$ cat src/rtl/truth_table_sweeper.sv
// Exhaustive truth-table sweeper: drives every input vector in order,
// samples the DUT after a settling dwell and tallies mismatches.
module truth_table_sweeper #(
   parameter int                N            = 4,
   parameter int                DWELL        = 2,
   parameter logic [2**N-1:0]   EXPECTED     = 16'h0000,
   parameter bit                STOP_ON_FAIL = 1'b0
) (
   input  logic         clk,
   input  logic         rst_n,
   input  logic         start,
   input  logic         dut_out,
   output logic [N-1:0] dut_in,
   output logic         busy,
   output logic         done,
   output logic         pass,
   output logic [N:0]   err_count,
   output logic [N-1:0] first_fail_vec,
   output logic         first_fail_valid
);

   localparam int CW = (DWELL > 1) ? $clog2(DWELL) : 1;
   localparam logic [CW-1:0] LAST_CNT = CW'(DWELL - 1);
   localparam logic [CW-1:0] CNT_ONE  = CW'(1);
   localparam logic [N-1:0]  VEC_ONE  = N'(1);
   localparam logic [N:0]    ERR_ONE  = (N + 1)'(1);

   typedef enum logic [1:0] {IDLE, RUN, DONE} state_t;

   state_t        state;
   state_t        state_nxt;
   logic [N-1:0]  vec;
   logic [CW-1:0] dwell_cnt;
   logic          clear;
   logic          sample;
   logic          mismatch;
   logic          last_vec;

   always_ff @(posedge clk or negedge rst_n) begin
      if (!rst_n) state <= IDLE;
      else        state <= state_nxt;
   end

   always_comb begin
      state_nxt = state;
      clear     = 1'b0;
      sample    = 1'b0;
      mismatch  = 1'b0;
      last_vec  = (vec == {N{1'b1}});
      unique case (state)
         IDLE, DONE: begin
            if (start) begin
               state_nxt = RUN;
               clear     = 1'b1;
            end
         end
         RUN: begin
            if (dwell_cnt == LAST_CNT) begin
               sample   = 1'b1;
               mismatch = (dut_out != EXPECTED[vec]);
               if (last_vec || (STOP_ON_FAIL && mismatch))
                  state_nxt = DONE;
            end
         end
         default: state_nxt = IDLE;
      endcase
   end

   // Results survive into DONE; only a new start or reset clears them.
   always_ff @(posedge clk or negedge rst_n) begin
      if (!rst_n) begin
         vec              <= '0;
         dwell_cnt        <= '0;
         err_count        <= '0;
         first_fail_vec   <= '0;
         first_fail_valid <= 1'b0;
      end else if (clear) begin
         vec              <= '0;
         dwell_cnt        <= '0;
         err_count        <= '0;
         first_fail_vec   <= '0;
         first_fail_valid <= 1'b0;
      end else if (state == RUN) begin
         if (sample) begin
            dwell_cnt <= '0;
            if (mismatch) begin
               err_count <= err_count + ERR_ONE;
               if (!first_fail_valid) begin
                  first_fail_vec   <= vec;
                  first_fail_valid <= 1'b1;
               end
            end
            if (state_nxt == RUN)
               vec <= vec + VEC_ONE;
         end else begin
            dwell_cnt <= dwell_cnt + CNT_ONE;
         end
      end
   end

   assign dut_in = vec;
   assign busy   = (state == RUN);
   assign done   = (state == DONE);
   assign pass   = done && (err_count == '0);

endmodule

$ cat config.mk
export PLATFORM = ihp-sg13g2
export DESIGN_NAME = truth_table_sweeper
export DESIGN_NICKNAME = d
export VERILOG_FILES = /design/src/rtl/truth_table_sweeper.sv
export SDC_FILE = /design/constraint.sdc
export NUM_CORES = 1
export LEC_CHECK = 0
export BUFFER_PORTS_ARGS = -buffer_cell sg13g2_buf_2
export CAP_MARGIN = 40
export CORE_MARGIN = 18
export CORE_UTILIZATION = 30
export DETAILED_ROUTE_END_ITERATION = 12
export GPL_TIMING_DRIVEN = 0
export PLACE_DENSITY = 0.57
export SYNTH_ARGS = -nofsm -noshare
export SYNTH_HDL_FRONTEND = slang
export SYNTH_SLANG_ARGS = --single-unit
$ cat constraint.sdc
create_clock -name clk -period 1.1 [get_ports clk]
set_input_delay 0 -clock clk [delete_from_list [all_inputs] [get_ports clk]]
set_output_delay 0 -clock clk [all_outputs]
set_load 0.01 [all_outputs]
---- After elaboration in Yosys (flattened, before gate mapping) ----
Memories as Yosys holds them, arrays and structs flattened.
Cells that the tools add are included.
W data, S select, Z words.
word-level totals
  register bits after elaboration ......... 17
  ROM bits ................................ 16
  memories ................................ 1
memories
  memory            depth  bits a word  read ports  clocked after Yosys merged registers in  wr ports  RTL line  RTL
  (name not given)  16     1            1           0                                        0         60        mismatch = (dut_out != EXPECTED[vec]);
operators by class
  add/subtract/negate cells ............... 3
  order comparisons ....................... 1
  equality and inequality tests ........... 6
  multiplexer cells ....................... 31
  reduce and logical (&&, ||, !) cells .... 11
operator list
  operator               count
  $mux W4                9
  $mux W5                4
  $mux W1                14
  $reduce_bool A2 Y1     4
  $mux W2                3
  $reduce_and A3 Y1      2
  $add A5 B1 Y5 const B  1
  $logic_not A5 Y1       1
  $lt A4 B5 Y1 const B   1
  $add A4 B1 Y4 const B  1
  $eq A2 B1 Y1 const B   2
  $eq A4 B4 Y1 const B   1
  $pmux W2 S2            1
  $reduce_and A4 Y1      1
  $eq A2 B2 Y1 const B   1
  $logic_not A2 Y1       1
  $ne A2 B1 Y1 const B   1
  $reduce_or A2 Y1       1
  $add A1 B1 Y1 const B  1
  $logic_and A1 B1 Y1    1
  $ne A1 B1 Y1           1

---- Depth between registers and ports, before layout ----
Gate-level depths: netlist of run 1.
  depth after elaboration ................. 9
  mapped depth ............................ 4

---- Worst setup path before layout of run 1 ----
No wires, ideal clock.
  path type ............................... register to register
  start ................................... register state[1]
  end ..................................... register err_count[4]
  arrival time ............................ 704 ps
  slack ................................... 274 ps
  cell stages (with the launch flop) ...... 5
  path through ............................ dfrbpq_1 > nand2b_2 > buf_8 > nor4_2 > mux2_1
on the way
  cells in the longest elaborated chain, start to end .. 5
  elaborated cells on any way between the ends .. 12
  classes of those cells .................. eq/ne: 2; mux: 4; reduce/logical: 6
RTL lines
  what                                              RTL line  RTL
  start, declared                                   30        state_t state;
  start signal, assigned                            41        else state <= state_nxt;
  $eq A2 B2 Y1 or $logic_not A2 Y1 (tied branches)  50        unique case (state)
  $reduce_or A2 Y1                                  50
  $mux W1                                           50
  $reduce_bool A2 Y1 (no source line)               n/a
  $reduce_and A3 Y1 (no source line)                n/a
  end signal, assigned                              87        err_count <= err_count + ERR_ONE;
  end, declared                                     17        output logic [N:0] err_count,
Parallel ways exist; a longest one is shown, timed or not.
A chain may end at the register's enable or synchronous reset.

---- Final worst setup path of run 1 ----
Same ends and word-level chain as after synthesis.

==> results of run 1 <==
state kept, by name, indices dropped and copies added (netlist names):
| name | flops |
|---|---|
| dut_in | 4 |
| dwell_cnt | 1 |
| err_count | 5 |
| first_fail_valid | 1 |
| first_fail_vec | 4 |
| state | 2 |
routing by layer:
layer	track usage (%)	part of all wire, %	up-vias
Metal1	-	-	388
Metal2	10.8	58	352
Metal3	5.01	40	17
Metal4	0	2.0	0
Metal5	0	0	-
where the power goes:
part	switching, W	internal, W	total (W)
Combinational	0.000390	0.000398	0.000788
Clock	0.000148	0.000175	0.000323
Sequential	0.000176	0.00117	0.00135
Total	0.000714	0.00175	0.00246
kinds of logic after synthesis:
family	after synthesis	share of synthesized area [%]
multiplexers	7	7.98
flip-flops	17	52.3
AO/OA/AOI/OAI	10	7.30
XOR/XNOR	2	1.82
buffers and inverters	8	3.99
AND/OR/NAND/NOR	41	26.6
per-stage QoR:
step,setup WS [ps],area (um^2)
floorplan,274,1590
CTS,76.2,1890
detailed placement,83.1,1800
global placement,164,1770
finish,66.2,1910
global route,15.2,1910
cell usage in the layout (no fill, tap or decap), types with 3 or more instances in the layout:
cell type         n
sg13g2_buf_2     20
sg13g2_dfrbpq_1  17
sg13g2_inv_1      9
sg13g2_and2_1     7
sg13g2_mux2_1     7
sg13g2_nand2_1    6
sg13g2_nor4_1     5
sg13g2_buf_4      5
sg13g2_a221oi_1   4
sg13g2_buf_1      4
sg13g2_a21oi_1    3
sg13g2_nor3_1     3
sg13g2_nor2_1     3
how the worst max path moves through the flow:
| stage | slack [ps] | end | start | cells past startpoint |
|---|---|---|---|---|
| floorplan | 270 | err_count[4] | state[1] | 4 |
| global placement | 160 | first_fail_vec[3] | dwell_cnt | 3 |
| detailed placement | 80 | err_count[4] | state[1] | 5 |
| CTS | 80 | err_count[4] | state[1] | 5 |
| global route | 20 | err_count[4] | state[0] | 5 |
| finish | 70 | err_count[4] | state[1] | 5 |
worst reg2reg max path, stage by stage (launching register included):
cell and delay, ps:
sg13g2_dfrbpq_1 180, sg13g2_nand2b_2 140, sg13g2_buf_8 100, sg13g2_buf_1 150, sg13g2_nor4_2 170, sg13g2_mux2_1 180
cell type report:
class | instances | area share, %
buffer | 1 | 1.24
inverter | 7 | 2.09
sequential | 17 | 43.7
clock inverter | 3 | 0.856
timing repair buffer | 25 | 11.9
clock buffer | 5 | 3.81
multi-input combinational | 60 | 36.4
==> summary by stage, run 1 <==
Run status
The run finished with clean final reports.

Finish
The multi-input combinational cells in the finished layout cover a total of roughly 690 um^2. The net total in the final layout is roughly 120. The final cell count without fillers is about 120. The relative area change from synthesis to final layout is 19.8%. The number of filler instances in the final layout is 345. The number of inserted diodes is 0. The layout cell share with drive strength beyond 1 is 27.1%. Summing all flip-flop and latch instances after layout gives approximately 830 um^2.

At the end of the flow the core is filled with cells to between 30 and 40%.

Worst setup path
Together, buffers and inverters on the worst path number 2. For this design, the slowest cell found on the critical path is sg13g2_dfrbpq_1. The number of cells on the worst reg-to-reg path is 5. The data required time of the worst path is about 1200 ps. The signal on the critical path passes through nand2b_2 -> buf_8 -> buf_1 -> nor4_2 -> mux2_1. The reg2reg setup slack is 70 ps. The capturing point of the worst reg2reg path is err_count[4]. The kind of launch point of the worst setup path is a flop. The peak per-stage delay on the critical path is roughly 180 ps.

The largest delay contributor family on the critical path is simple AND/OR/NAND/NOR gates. The highest net fanout along the worst path is 8. The capturing element type of the critical path is a flop.

The critical path class is flop to flop. The arrival time at the worst endpoint is approximately 1100 ps. The worst register-to-register path begins at state[1].

Clocking
The CTS tree is built. Counting along the longest clock path gives a buffer depth of 2. For this design, the sink count on the clock tree is 17. For the worst-skew pair, the clock arrives at the later sink with an insertion delay of 180 ps. The number of H-tree branching levels is 2.

In this run the post-CTS setup repair buffer count came out at 0. The TritonCTS buffer count is 5. The post-cts hold buffer count is 0. The clock input transition at the sequential cells of the worst setup and hold paths is 40 ps.

The clock root buffer is sg13g2_buf_4. The number of instances resized during post-cts repair is 0.

Synth
The number of different library cells used by synthesis comes to 29. In the synthesized netlist, the number of instances is between 80 and 90. Among all flip-flop cells after synthesis, the most frequent one is sg13g2_dfrbpq_1. The proportion of netlist area held by the largest area contributor is 52.3%.

The count of yosys warnings during synthesis is 1. Yosys attributes the largest share of cell area to sg13g2_dfrbpq_1, sg13g2_mux2_1, sg13g2_and2_1. The number of synthesized register bits is 17. When the netlist entered floorplanning its net count stood at 89. The leading area contributor after synthesis is sg13g2_dfrbpq_1. Counting instances in the post-synthesis netlist gives the leading cell types as sg13g2_dfrbpq_1, sg13g2_and2_1, sg13g2_mux2_1.

The share of the Yosys chip area taken by registers is 52.3%. The average cell area after synthesis is 18.7 um^2. The summed instance area of the synthesized netlist is between 1500 and 2000 um^2. In the post-synthesis netlist, the cell with the most instances is sg13g2_dfrbpq_1.

Global routing
The sum of overflow across all layers after global routing is 0. The maximum number of pins on one net before global-route repair is 9. The first global-routing pass estimated between 4000 and 5000 um of wire. The via count of the first global-routing pass is 762.

Global routing used between 3 and 4% of the available tracks across all layers. The number of antenna violations at the first check in global routing is 0.

STA
The maximum clock skew at final layout is between 2 and 3 ps. The max-fanout violation count came to 0. At the pin with the least slew margin, the transition time is between 200 and 250 ps. The hold violation count in the final report was 0. The total count of max-transition violations in the final report is 0.

Setup repair after global routing left no endpoint under its margin. Setup violations remaining at the end of the flow were counted as 0. For this run, the top clock speed supported by timing is 967 MHz. The final sum of negative setup slack is 0 ps.

The worst path in the final design needs a cycle of a little over 1000 ps, including I/O delays and setup. Hold timing on the final database bottoms out at a slack of 18.8 ps. Of the available clock period, the critical path in the final layout requires ~94%. The normalized max-slew margin is about 91%.

Detailed routing
After detailed routing, the number of remaining DRC violations is 0. In the detailed route, the total length drawn on Metal4 is 61 um. After detailed routing, the average wire length per cell comes to 26.3 um. The first detailed-routing pass took 4 iterations.

After detailed routing, the total wire length is slightly above 3000 um. Once detail routing completed, the nets flagged for antenna violations numbered 0. The count of routing violations after the opening detailed-route iteration is 39. The routed design uses ~1200 um of Metal3 wire. Using the TritonRoute via totals, the vias-per-cell ratio works out to 6.42.

The total number of vias is ~760. The Metal2 wire length is about 1800 um.

Floorplanning
The width of the chip is roughly 110 um. 21 I/O pins were placed. The count of standard-cell rows is 19.

The area of the placeable core is ~5200 um^2. For this configuration, the core starts out at a cell density of just over 30%. The tap cell count is 0.

The die area is 11,800 um^2. The die span in y is between 100 and 150 um.

Power and ir drop
Across the VDD grid, the largest voltage drop is roughly 3.5 mV. The overall power consumption is approximately 0.0025 W. The power density over the cells is between 1000 and 1500 nW/um^2. Summed over all cells, the static leakage comes to approximately 210 nW.

Flow run
The count of max-cap constraint violations is 0.

Placement
The weighted congestion at the end of routability-driven global placement is between 0.4 and 0.5. The number of placed cells counting well taps is roughly 110. The detailed placer's ending HPWL is 2360 um. Port buffering added 20 buffers.

Worst hold path
Along the worst hold path, the cell count comes to 2. The hold path startpoint is start. The min-delay analysis places its worst path in the category input port to flop. The end point of the most critical hold path is state[1].
Power figures use the tool's default switching activity.
==> run 2: changes to the inputs <==
--- a/config.mk
+++ b/config.mk
@@ -5,13 +5,14 @@
 export SDC_FILE = /design/constraint.sdc
 export NUM_CORES = 1
 export LEC_CHECK = 0
+export ABC_AREA = 1
 export BUFFER_PORTS_ARGS = -buffer_cell sg13g2_buf_2
 export CAP_MARGIN = 40
 export CORE_MARGIN = 18
 export CORE_UTILIZATION = 30
 export DETAILED_ROUTE_END_ITERATION = 12
 export GPL_TIMING_DRIVEN = 0
-export PLACE_DENSITY = 0.57
+export PLACE_DENSITY = 0.58
 export SYNTH_ARGS = -nofsm -noshare
 export SYNTH_HDL_FRONTEND = slang
 export SYNTH_SLANG_ARGS = --single-unit
==> summary by stage, run 2 <==
Worst setup path
The length in cells of the worst reg-to-reg path is 6 (was 5). The capturing point of the worst reg2reg path is err_count[0] (was err_count[4]). The critical path class is input port to asynchronous set/reset pin (was flop to flop).

The cell with the largest stage delay on the worst path is sg13g2_dlygate4sd3_1 (was sg13g2_dfrbpq_1). The critical path's most frequent cell is sg13g2_buf_1. The source of the critical timing path is rst_n (was state[1]). The arrival time at the worst endpoint is 950 ps (was 1100 ps). The worst reg2reg path startpoint is state[0] (was state[1]). The data required time of the worst path is 1100 ps (was 1170 ps). The end point of the critical path is dut_in[1] (was err_count[4]). The peak per-stage delay on the critical path is 350 ps (was 180 ps). The kind of launch point of the worst setup path is an input port (was flop). The capturing element type of the critical path is an asynchronous set/reset pin (was flop). The highest net fanout along the worst path is 8 (unchanged). The reg2reg setup slack came to 180 ps (was 70 ps). CP cell instances: dlygate4sd3_1 -> buf_2 -> buf_1 -> buf_1 (was nand2b_2 -> buf_8 -> buf_1 -> nor4_2 -> mux2_1).

Clocking
The number of H-tree branching levels is 2 (unchanged). The TritonCTS buffer count is 5 (unchanged). The CTS tree is built (unchanged). The post-cts hold buffer count is 1 (was 0). The clock sink total is 17 (unchanged). The clock input transition at the sequential cells of the worst setup and hold paths is 40 ps (about the same). The clock latency on the worst-skew pair came to 190 ps (was 180 ps). The clock root buffer is sg13g2_buf_4 (unchanged). The number of buffers added for setup after CTS is 0 (unchanged).

The maximum root-to-sink buffer count came to 2 (unchanged). The number of instances resized during post-cts repair came to 0 (unchanged).

Synth
The leading area contributor after synthesis is sg13g2_dfrbpq_1 (unchanged). The count of yosys warnings during synthesis is 1 (unchanged). The summed instance area of the synthesized netlist is 1520 um^2 (was 1590 um^2). Main area contributors after synthesis: sg13g2_dfrbpq_1, sg13g2_nand2_1, sg13g2_nand3_1 (was sg13g2_dfrbpq_1, sg13g2_mux2_1, sg13g2_and2_1). The average cell area after synthesis is 15.0 um^2 (was 18.7 um^2). The post-synthesis instance total is 101 (was 85). Post-synth top cells: sg13g2_dfrbpq_1, sg13g2_nand2_1, sg13g2_inv_1, sg13g2_nand3_1 (was sg13g2_dfrbpq_1, sg13g2_and2_1, sg13g2_mux2_1). The net count after synthesis is 105 (was 89). The proportion of netlist area held by the largest area contributor is 54.8% (was 52.3%).

The proportion of synthesized chip area in sequential cells was 54.8% (was 52.3%). The number of distinct library cell variants in the gate-level netlist after synthesis is 17 (was 29). The top flip-flop cell by instance count after synthesis is sg13g2_dfrbpq_1 (unchanged). The number of synthesized register bits came to 17 (unchanged).

Global routing
The first-pass GRT wire length was 4970 um (was 4950 um). The via count of the first global-routing pass was 794 (was 762). The maximum number of pins on one net before global-route repair was 9 (unchanged). The sum of overflow across all layers after global routing is 0 (unchanged). The global-route usage over all layers is 4.17% (was 3.76%). The number of antenna violations at the first check in global routing came to 0 (unchanged).

STA
The final clock period utilization by the worst path came to 86.3% (was 94.0%). The slew of the pin with the lowest slew margin is 252 ps (was 226 ps). The shortest period the worst path allows is 950 ps (was 1030 ps). The smallest hold slack was 39.8 ps (was 18.8 ps). The hold violation count in the final report is 0 (unchanged). The total count of max-transition violations in the final report is 0 (unchanged).

The normalized max-slew margin is 90.0% (was 91.0%). The final sum of negative setup slack was 0 ps (unchanged). The maximum clock skew at final layout is 4.03 ps (was 2.68 ps). Setup repair after global routing missed its margin: false (unchanged). The highest clock rate is 1050 MHz (was 967 MHz). The max-fanout violation count was 0 (unchanged).

The total setup violations reported at the end of the flow came to 0 (unchanged).

Detailed routing
The remaining antenna violation count came to 0 (unchanged). The total wire length after detailed routing is 2960 um (was 3100 um). The total number of vias is 734 (was 757). The count of routing violations after the opening detailed-route iteration came to 56 (was 39). The total DRC errors in the routed layout is 0 (unchanged). The detailed-route wire length per cell is 22.1 um (was 26.3 um). The per-cell via count in the routed design is 5.48 (was 6.42). The iteration count of the initial detailed-routing pass is 4 (unchanged).

Floorplanning
The die span in y is 107 um (was 109 um). The area of the placeable core was 4800 um^2 (was 5210 um^2). The count of standard-cell rows was 18 (was 19).

The tap cell count is 0 (unchanged). The starting density of the core was 31.6% (was 30.6%). The width of the chip is 107 um (was 109 um). The top-level I/O count is 21 (unchanged). The die area is 11,500 um^2 (was 11,800 um^2).

Finish
Top library cells by usage in the layout, fill and taps aside: sg13g2_buf_2, sg13g2_nand2_1, sg13g2_dfrbpq_1 (was sg13g2_buf_2, sg13g2_dfrbpq_1, sg13g2_inv_1). The final core utilization is 38.2% (was 36.6%). The register containing the most flip-flops in the final layout is err_count (unchanged). The net total in the final layout was 137 (was 121).

The number of inserted diodes came to 0 (unchanged). The relative area change from synthesis to final layout is 20.8% (was 19.8%). The number of flip-flops in the largest register is 5 (unchanged). The most frequent standard cell in the layout excluding fill and tap cells is sg13g2_buf_2 (unchanged). The layout cell share with drive strength beyond 1 is 22.4% (was 27.1%).

Power and ir drop
The static leakage is 189 nW (was 214 nW). The power density over the cells is 1230 nW/um^2 (was 1290 nW/um^2). The peak supply drop is 9.66 mV (was 3.46 mV).

The overall power consumption is 0.00225 W (was 0.00246 W).

Flow run
The count of max-cap constraint violations is 0 (unchanged).

Run status
Outcome: finished clean (unchanged).

Placement
The detailed placer's ending HPWL is 2250 um (was 2360 um). The weighted congestion at the end of routability-driven global placement came to 0.471 (was 0.470). The count of input and output buffers came to 20 (unchanged).

Worst hold path
The worst hold-check path type is input port to flop (unchanged).
## run 2: worst min path at each step
stage,start,end,slack [ps],cells past startpoint
after CTS,start,state[1],30,3
after global placement,start,state[1],220,3
final,start,state[1],40,3
after global routing,start,state[1],60,3
after detailed placement,rst_n,first_fail_vec[1],190,1
after floorplan,rst_n,dut_in[0],100,0
## run 2: cells by family (layout without fill, tap and decap cells)
logic type	Yosys count	in the layout	share of synthesized area, %
simple gates	56	56	31.2
compound gates	12	12	7.17
xor+xnor	1	1	0.956
flops	17	17	54.8
buf+inv	15	48	5.85
## run 2: through the flow
step	setup WS (ps)	area (um^2)	instances
CTS	136	1830	134
finish	150	1830	134
floorplan	286	1520	101
global route	66.5	1830	134
global placement	125	1700	121
detailed placement	192	1730	125
## run 2: critical path: cells and delay by family
family | cells | cell delay [ps]
buffers and inverters | 4 | 950
## run 2: layer usage
layer / share of wire [%] / routed length [um] / GRT usage (%)
Metal2: 52 / 1550 / 9.79
Metal3: 47 / 1400 / 7.16
Metal4: 0.67 / 20 / 0
Metal5: 0 / 0 / 0
## run 2: final cells by class
type,count,area [um^2]
Fill cell,333,2970
Sequential cell,17,833
Multi-Input combinational cell,69,597
Timing Repair Buffer,25,227
Inverter,14,81.6
Clock buffer,5,72.6
Clock inverter,3,16.3
Buffer,1,7.26
## run 2: power by group
group	switching (W)	internal, W	total (W)
Clock	0.000155	0.000175	0.000330
Sequential	0.000110	0.00114	0.00125
Combinational	0.000389	0.000282	0.000672
Total	0.000654	0.00160	0.00225
==> run 3: changes to the inputs <==
--- a/config.mk
+++ b/config.mk
@@ -7,12 +7,11 @@
 export LEC_CHECK = 0
 export ABC_AREA = 1
 export BUFFER_PORTS_ARGS = -buffer_cell sg13g2_buf_2
-export CAP_MARGIN = 40
+export CAP_MARGIN = 20
 export CORE_MARGIN = 18
 export CORE_UTILIZATION = 30
 export DETAILED_ROUTE_END_ITERATION = 12
-export GPL_TIMING_DRIVEN = 0
-export PLACE_DENSITY = 0.58
+export PLACE_DENSITY = 0.51
 export SYNTH_ARGS = -nofsm -noshare
 export SYNTH_HDL_FRONTEND = slang
 export SYNTH_SLANG_ARGS = --single-unit
==> summary by stage, run 3 (same netlist as run 2, synthesis figures left out) <==
Run status
Outcome: finished clean (unchanged).

Floorplanning
The width of the chip is 107 um (unchanged). The tap cell count was 0 (unchanged). The die span in y is 107 um (unchanged). The area of the placeable core was 4800 um^2 (unchanged). The starting density of the core was 31.6% (unchanged).

The count of standard-cell rows was 18 (unchanged). The die area is 11,500 um^2 (unchanged). The top-level I/O count is 21 (unchanged).

Worst setup path
The kind of launch point of the worst setup path is a flop (was input port). The arrival time at the worst endpoint is 1000 ps (was 950 ps). The number of buffers and inverters on the critical path is 0 (was 4). The peak per-stage delay on the critical path is 240 ps (was 350 ps).

The largest delay contributor family on the critical path is simple AND/OR/NAND/NOR gates (was buffers and inverters). CP cell instances: nand2_1 -> nor2b_1 -> nand2_1 -> nand2_1 -> nand3_1 -> nand2_1 (was dlygate4sd3_1 -> buf_2 -> buf_1 -> buf_1). The critical path's most frequent cell is sg13g2_nand2_1 (was sg13g2_buf_1). The cell with the largest stage delay on the worst path is sg13g2_dfrbpq_1 (was sg13g2_dlygate4sd3_1). The critical path class is flop to flop (was input port to asynchronous set/reset pin).

The data required time of the worst path is 1170 ps (was 1100 ps). The highest net fanout along the worst path is 5 (was 8). The capturing element type of the critical path was a flop (was asynchronous set/reset pin).

Finish
The most frequent standard cell in the layout excluding fill and tap cells is sg13g2_buf_2 (unchanged). The number of inserted diodes is 0 (unchanged). Top library cells by usage in the layout, fill and taps aside: sg13g2_buf_2, sg13g2_nand2_1, sg13g2_dfrbpq_1 (unchanged). The relative area change from synthesis to final layout is 19.7% (was 20.8%). The total non-filler cell area in the finished layout is 1820 um^2 (was 1830 um^2). The number of filler instances in the final layout is 329 (was 333).

The layout cell share with drive strength beyond 1 is 22.6% (was 22.4%). The final cell count without fillers came to 133 (was 134). The register containing the most flip-flops in the final layout is err_count (unchanged).

The number of flip-flops in the largest register is 5 (unchanged). The net total in the final layout is 136 (was 137).

Global routing
The first-pass GRT wire length is 4750 um (was 4970 um). The number of antenna violations at the first check in global routing is 0 (unchanged). The global-route usage over all layers came to 3.98% (was 4.17%). The via count of the first global-routing pass was 790 (was 794). The sum of overflow across all layers after global routing is 0 (unchanged). The maximum number of pins on one net before global-route repair was 9 (unchanged).

Worst hold path
The worst hold-check path type is input port to flop (unchanged).

Detailed routing
The per-cell via count in the routed design was 5.65 (was 5.48). The iteration count of the initial detailed-routing pass is 4 (unchanged). The uppermost signal routing layer after detailed routing was Metal4 (unchanged). The total DRC errors in the routed layout is 0 (unchanged).

The Metal2 wire length is 1480 um (was 1550 um). The routed length on Metal3 came to 1350 um (was 1400 um). The detailed-routed wire length on Metal4 is 46 um (was 20 um). The remaining antenna violation count is 0 (unchanged). The count of routing violations after the opening detailed-route iteration was 62 (was 56). The detailed-route wire length per cell was 21.6 um (was 22.1 um).

The total number of vias is 752 (was 734). The total wire length after detailed routing is 2880 um (was 2960 um).

Placement
The weighted congestion at the end of routability-driven global placement is 0.470 (was 0.471). The number of placed cells counting well taps is 125 (unchanged). The detailed placer's ending HPWL came to 2240 um (was 2250 um).

The count of input and output buffers was 20 (unchanged). The instance area after placement was 1730 um^2 (unchanged).

Flow run
The count of max-cap constraint violations is 0 (unchanged).

Clocking
The CTS tree is built (unchanged). The clock latency on the worst-skew pair is 180 ps (was 190 ps). The clock root buffer is sg13g2_buf_4 (unchanged). The maximum root-to-sink buffer count is 2 (unchanged). The clock input transition at the sequential cells of the worst setup and hold paths was 40 ps (about the same). The post-cts hold buffer count is 0 (was 1). The clock sink total came to 17 (unchanged). The number of H-tree branching levels is 2 (unchanged). The number of buffers added for setup after CTS is 0 (unchanged). The number of instances resized during post-cts repair is 0 (unchanged).

The TritonCTS buffer count is 5 (unchanged).

Power and ir drop
The clock network power share is 14.4% (was 14.6%). The static leakage is 191 nW (was 189 nW). The power density over the cells is 1230 nW/um^2 (about the same). The part of the power in combinational logic was 29.5% (was 29.8%).

The sequential fraction of design power was 56.1% (was 55.6%). The switching power total came to 0.000647 W (was 0.000654 W). The total internal power is 0.00160 W (about the same). The peak supply drop was 4.96 mV (was 9.66 mV). The fraction of power spent switching nets is 28.8% (was 29.0%).

STA
The final sum of negative setup slack is 0 ps (unchanged). The max-fanout violation count is 0 (unchanged). The highest clock rate came to 1080 MHz (was 1050 MHz).

The total setup violations reported at the end of the flow is 0 (unchanged). The shortest period the worst path allows is 929 ps (was 950 ps). The maximum clock skew at final layout is 2.61 ps (was 4.03 ps).

The total count of max-transition violations in the final report was 0 (unchanged). The normalized max-slew margin is 91.8% (was 90.0%). Setup repair after global routing missed its margin: false (unchanged). The slew of the pin with the lowest slew margin is 204 ps (was 252 ps). The final clock period utilization by the worst path is 84.4% (was 86.3%). The hold violation count in the final report is 0 (unchanged).
[run 3: cell count changes in the layout (fill, tap and decap cells not counted), sizes merged]
cell	delta
dlygate4sd3	-1
[run 3: per-stage QoR]
stage | power (W) | setup WS, ps | util, % | hold slack, ps
floorplan | 0.00167 | 286 | - | 97.0
global placement | 0.00194 | 183 | 36.0 | 216
detailed placement | 0.00194 | 197 | 36.0 | 215
CTS | 0.00227 | 184 | 37.9 | 14.2
global route | 0.00241 | 51.7 | 37.9 | 19.7
finish | 0.00224 | 171 | 37.9 | 19.1
[run 3: cell type report]
type / count / area, um^2 / area share [%]
multi-input cells: 69 / 597 / 32.8
inverters: 14 / 81.6 / 4.49
clock buffers: 5 / 72.6 / 3.99
clock inverters: 3 / 16.3 / 0.898
flip-flops and latches: 17 / 833 / 45.8
repair buffers: 25 / 218 / 12.0
[run 3: path summary, 6_finish.rpt]
| path | start | end | slack [ps] | cells past startpoint |
|---|---|---|---|---|
| hold reg to reg | first_fail_vec[1] | first_fail_vec[1] | 300 | 2 |
| hold / removal | start | state[1] | 20 | 3 |
| setup / recovery | dut_in[1] | dut_in[1] | 170 | 6 |
| max in group asynchronous | rst_n | err_count[4] | 800 | 2 |
| setup reg to reg | dut_in[1] | dut_in[1] | 170 | 6 |
| min in group asynchronous | rst_n | dut_in[0] | 30 | 1 |
[run 3: power by group through the flow]
stage	clock network (W)	registers [W]	logic [W]
CTS	0.000338	0.00126	0.000676
floorplan	0	0.00128	0.000384
global route	0.000364	0.00128	0.000764
finish	0.000324	0.00126	0.000662
detailed placement	0	0.00127	0.000671
global placement	0	0.00127	0.000676
[run 3: per-layer routing]
| metal | vias to the layer above | global-route usage, % |
|---|---|---|
| Metal1 | 406 | - |
| Metal4 | 0 | 0 |
| Metal2 | 335 | 9.83 |
| Metal3 | 11 | 6.47 |
| Metal5 | - | 0 |
[run 3: tightest hold or removal path, cell delays in order]
cell             delay (ps)
sg13g2_buf_2             60
sg13g2_nand2b_1          70
sg13g2_o21ai_1           40
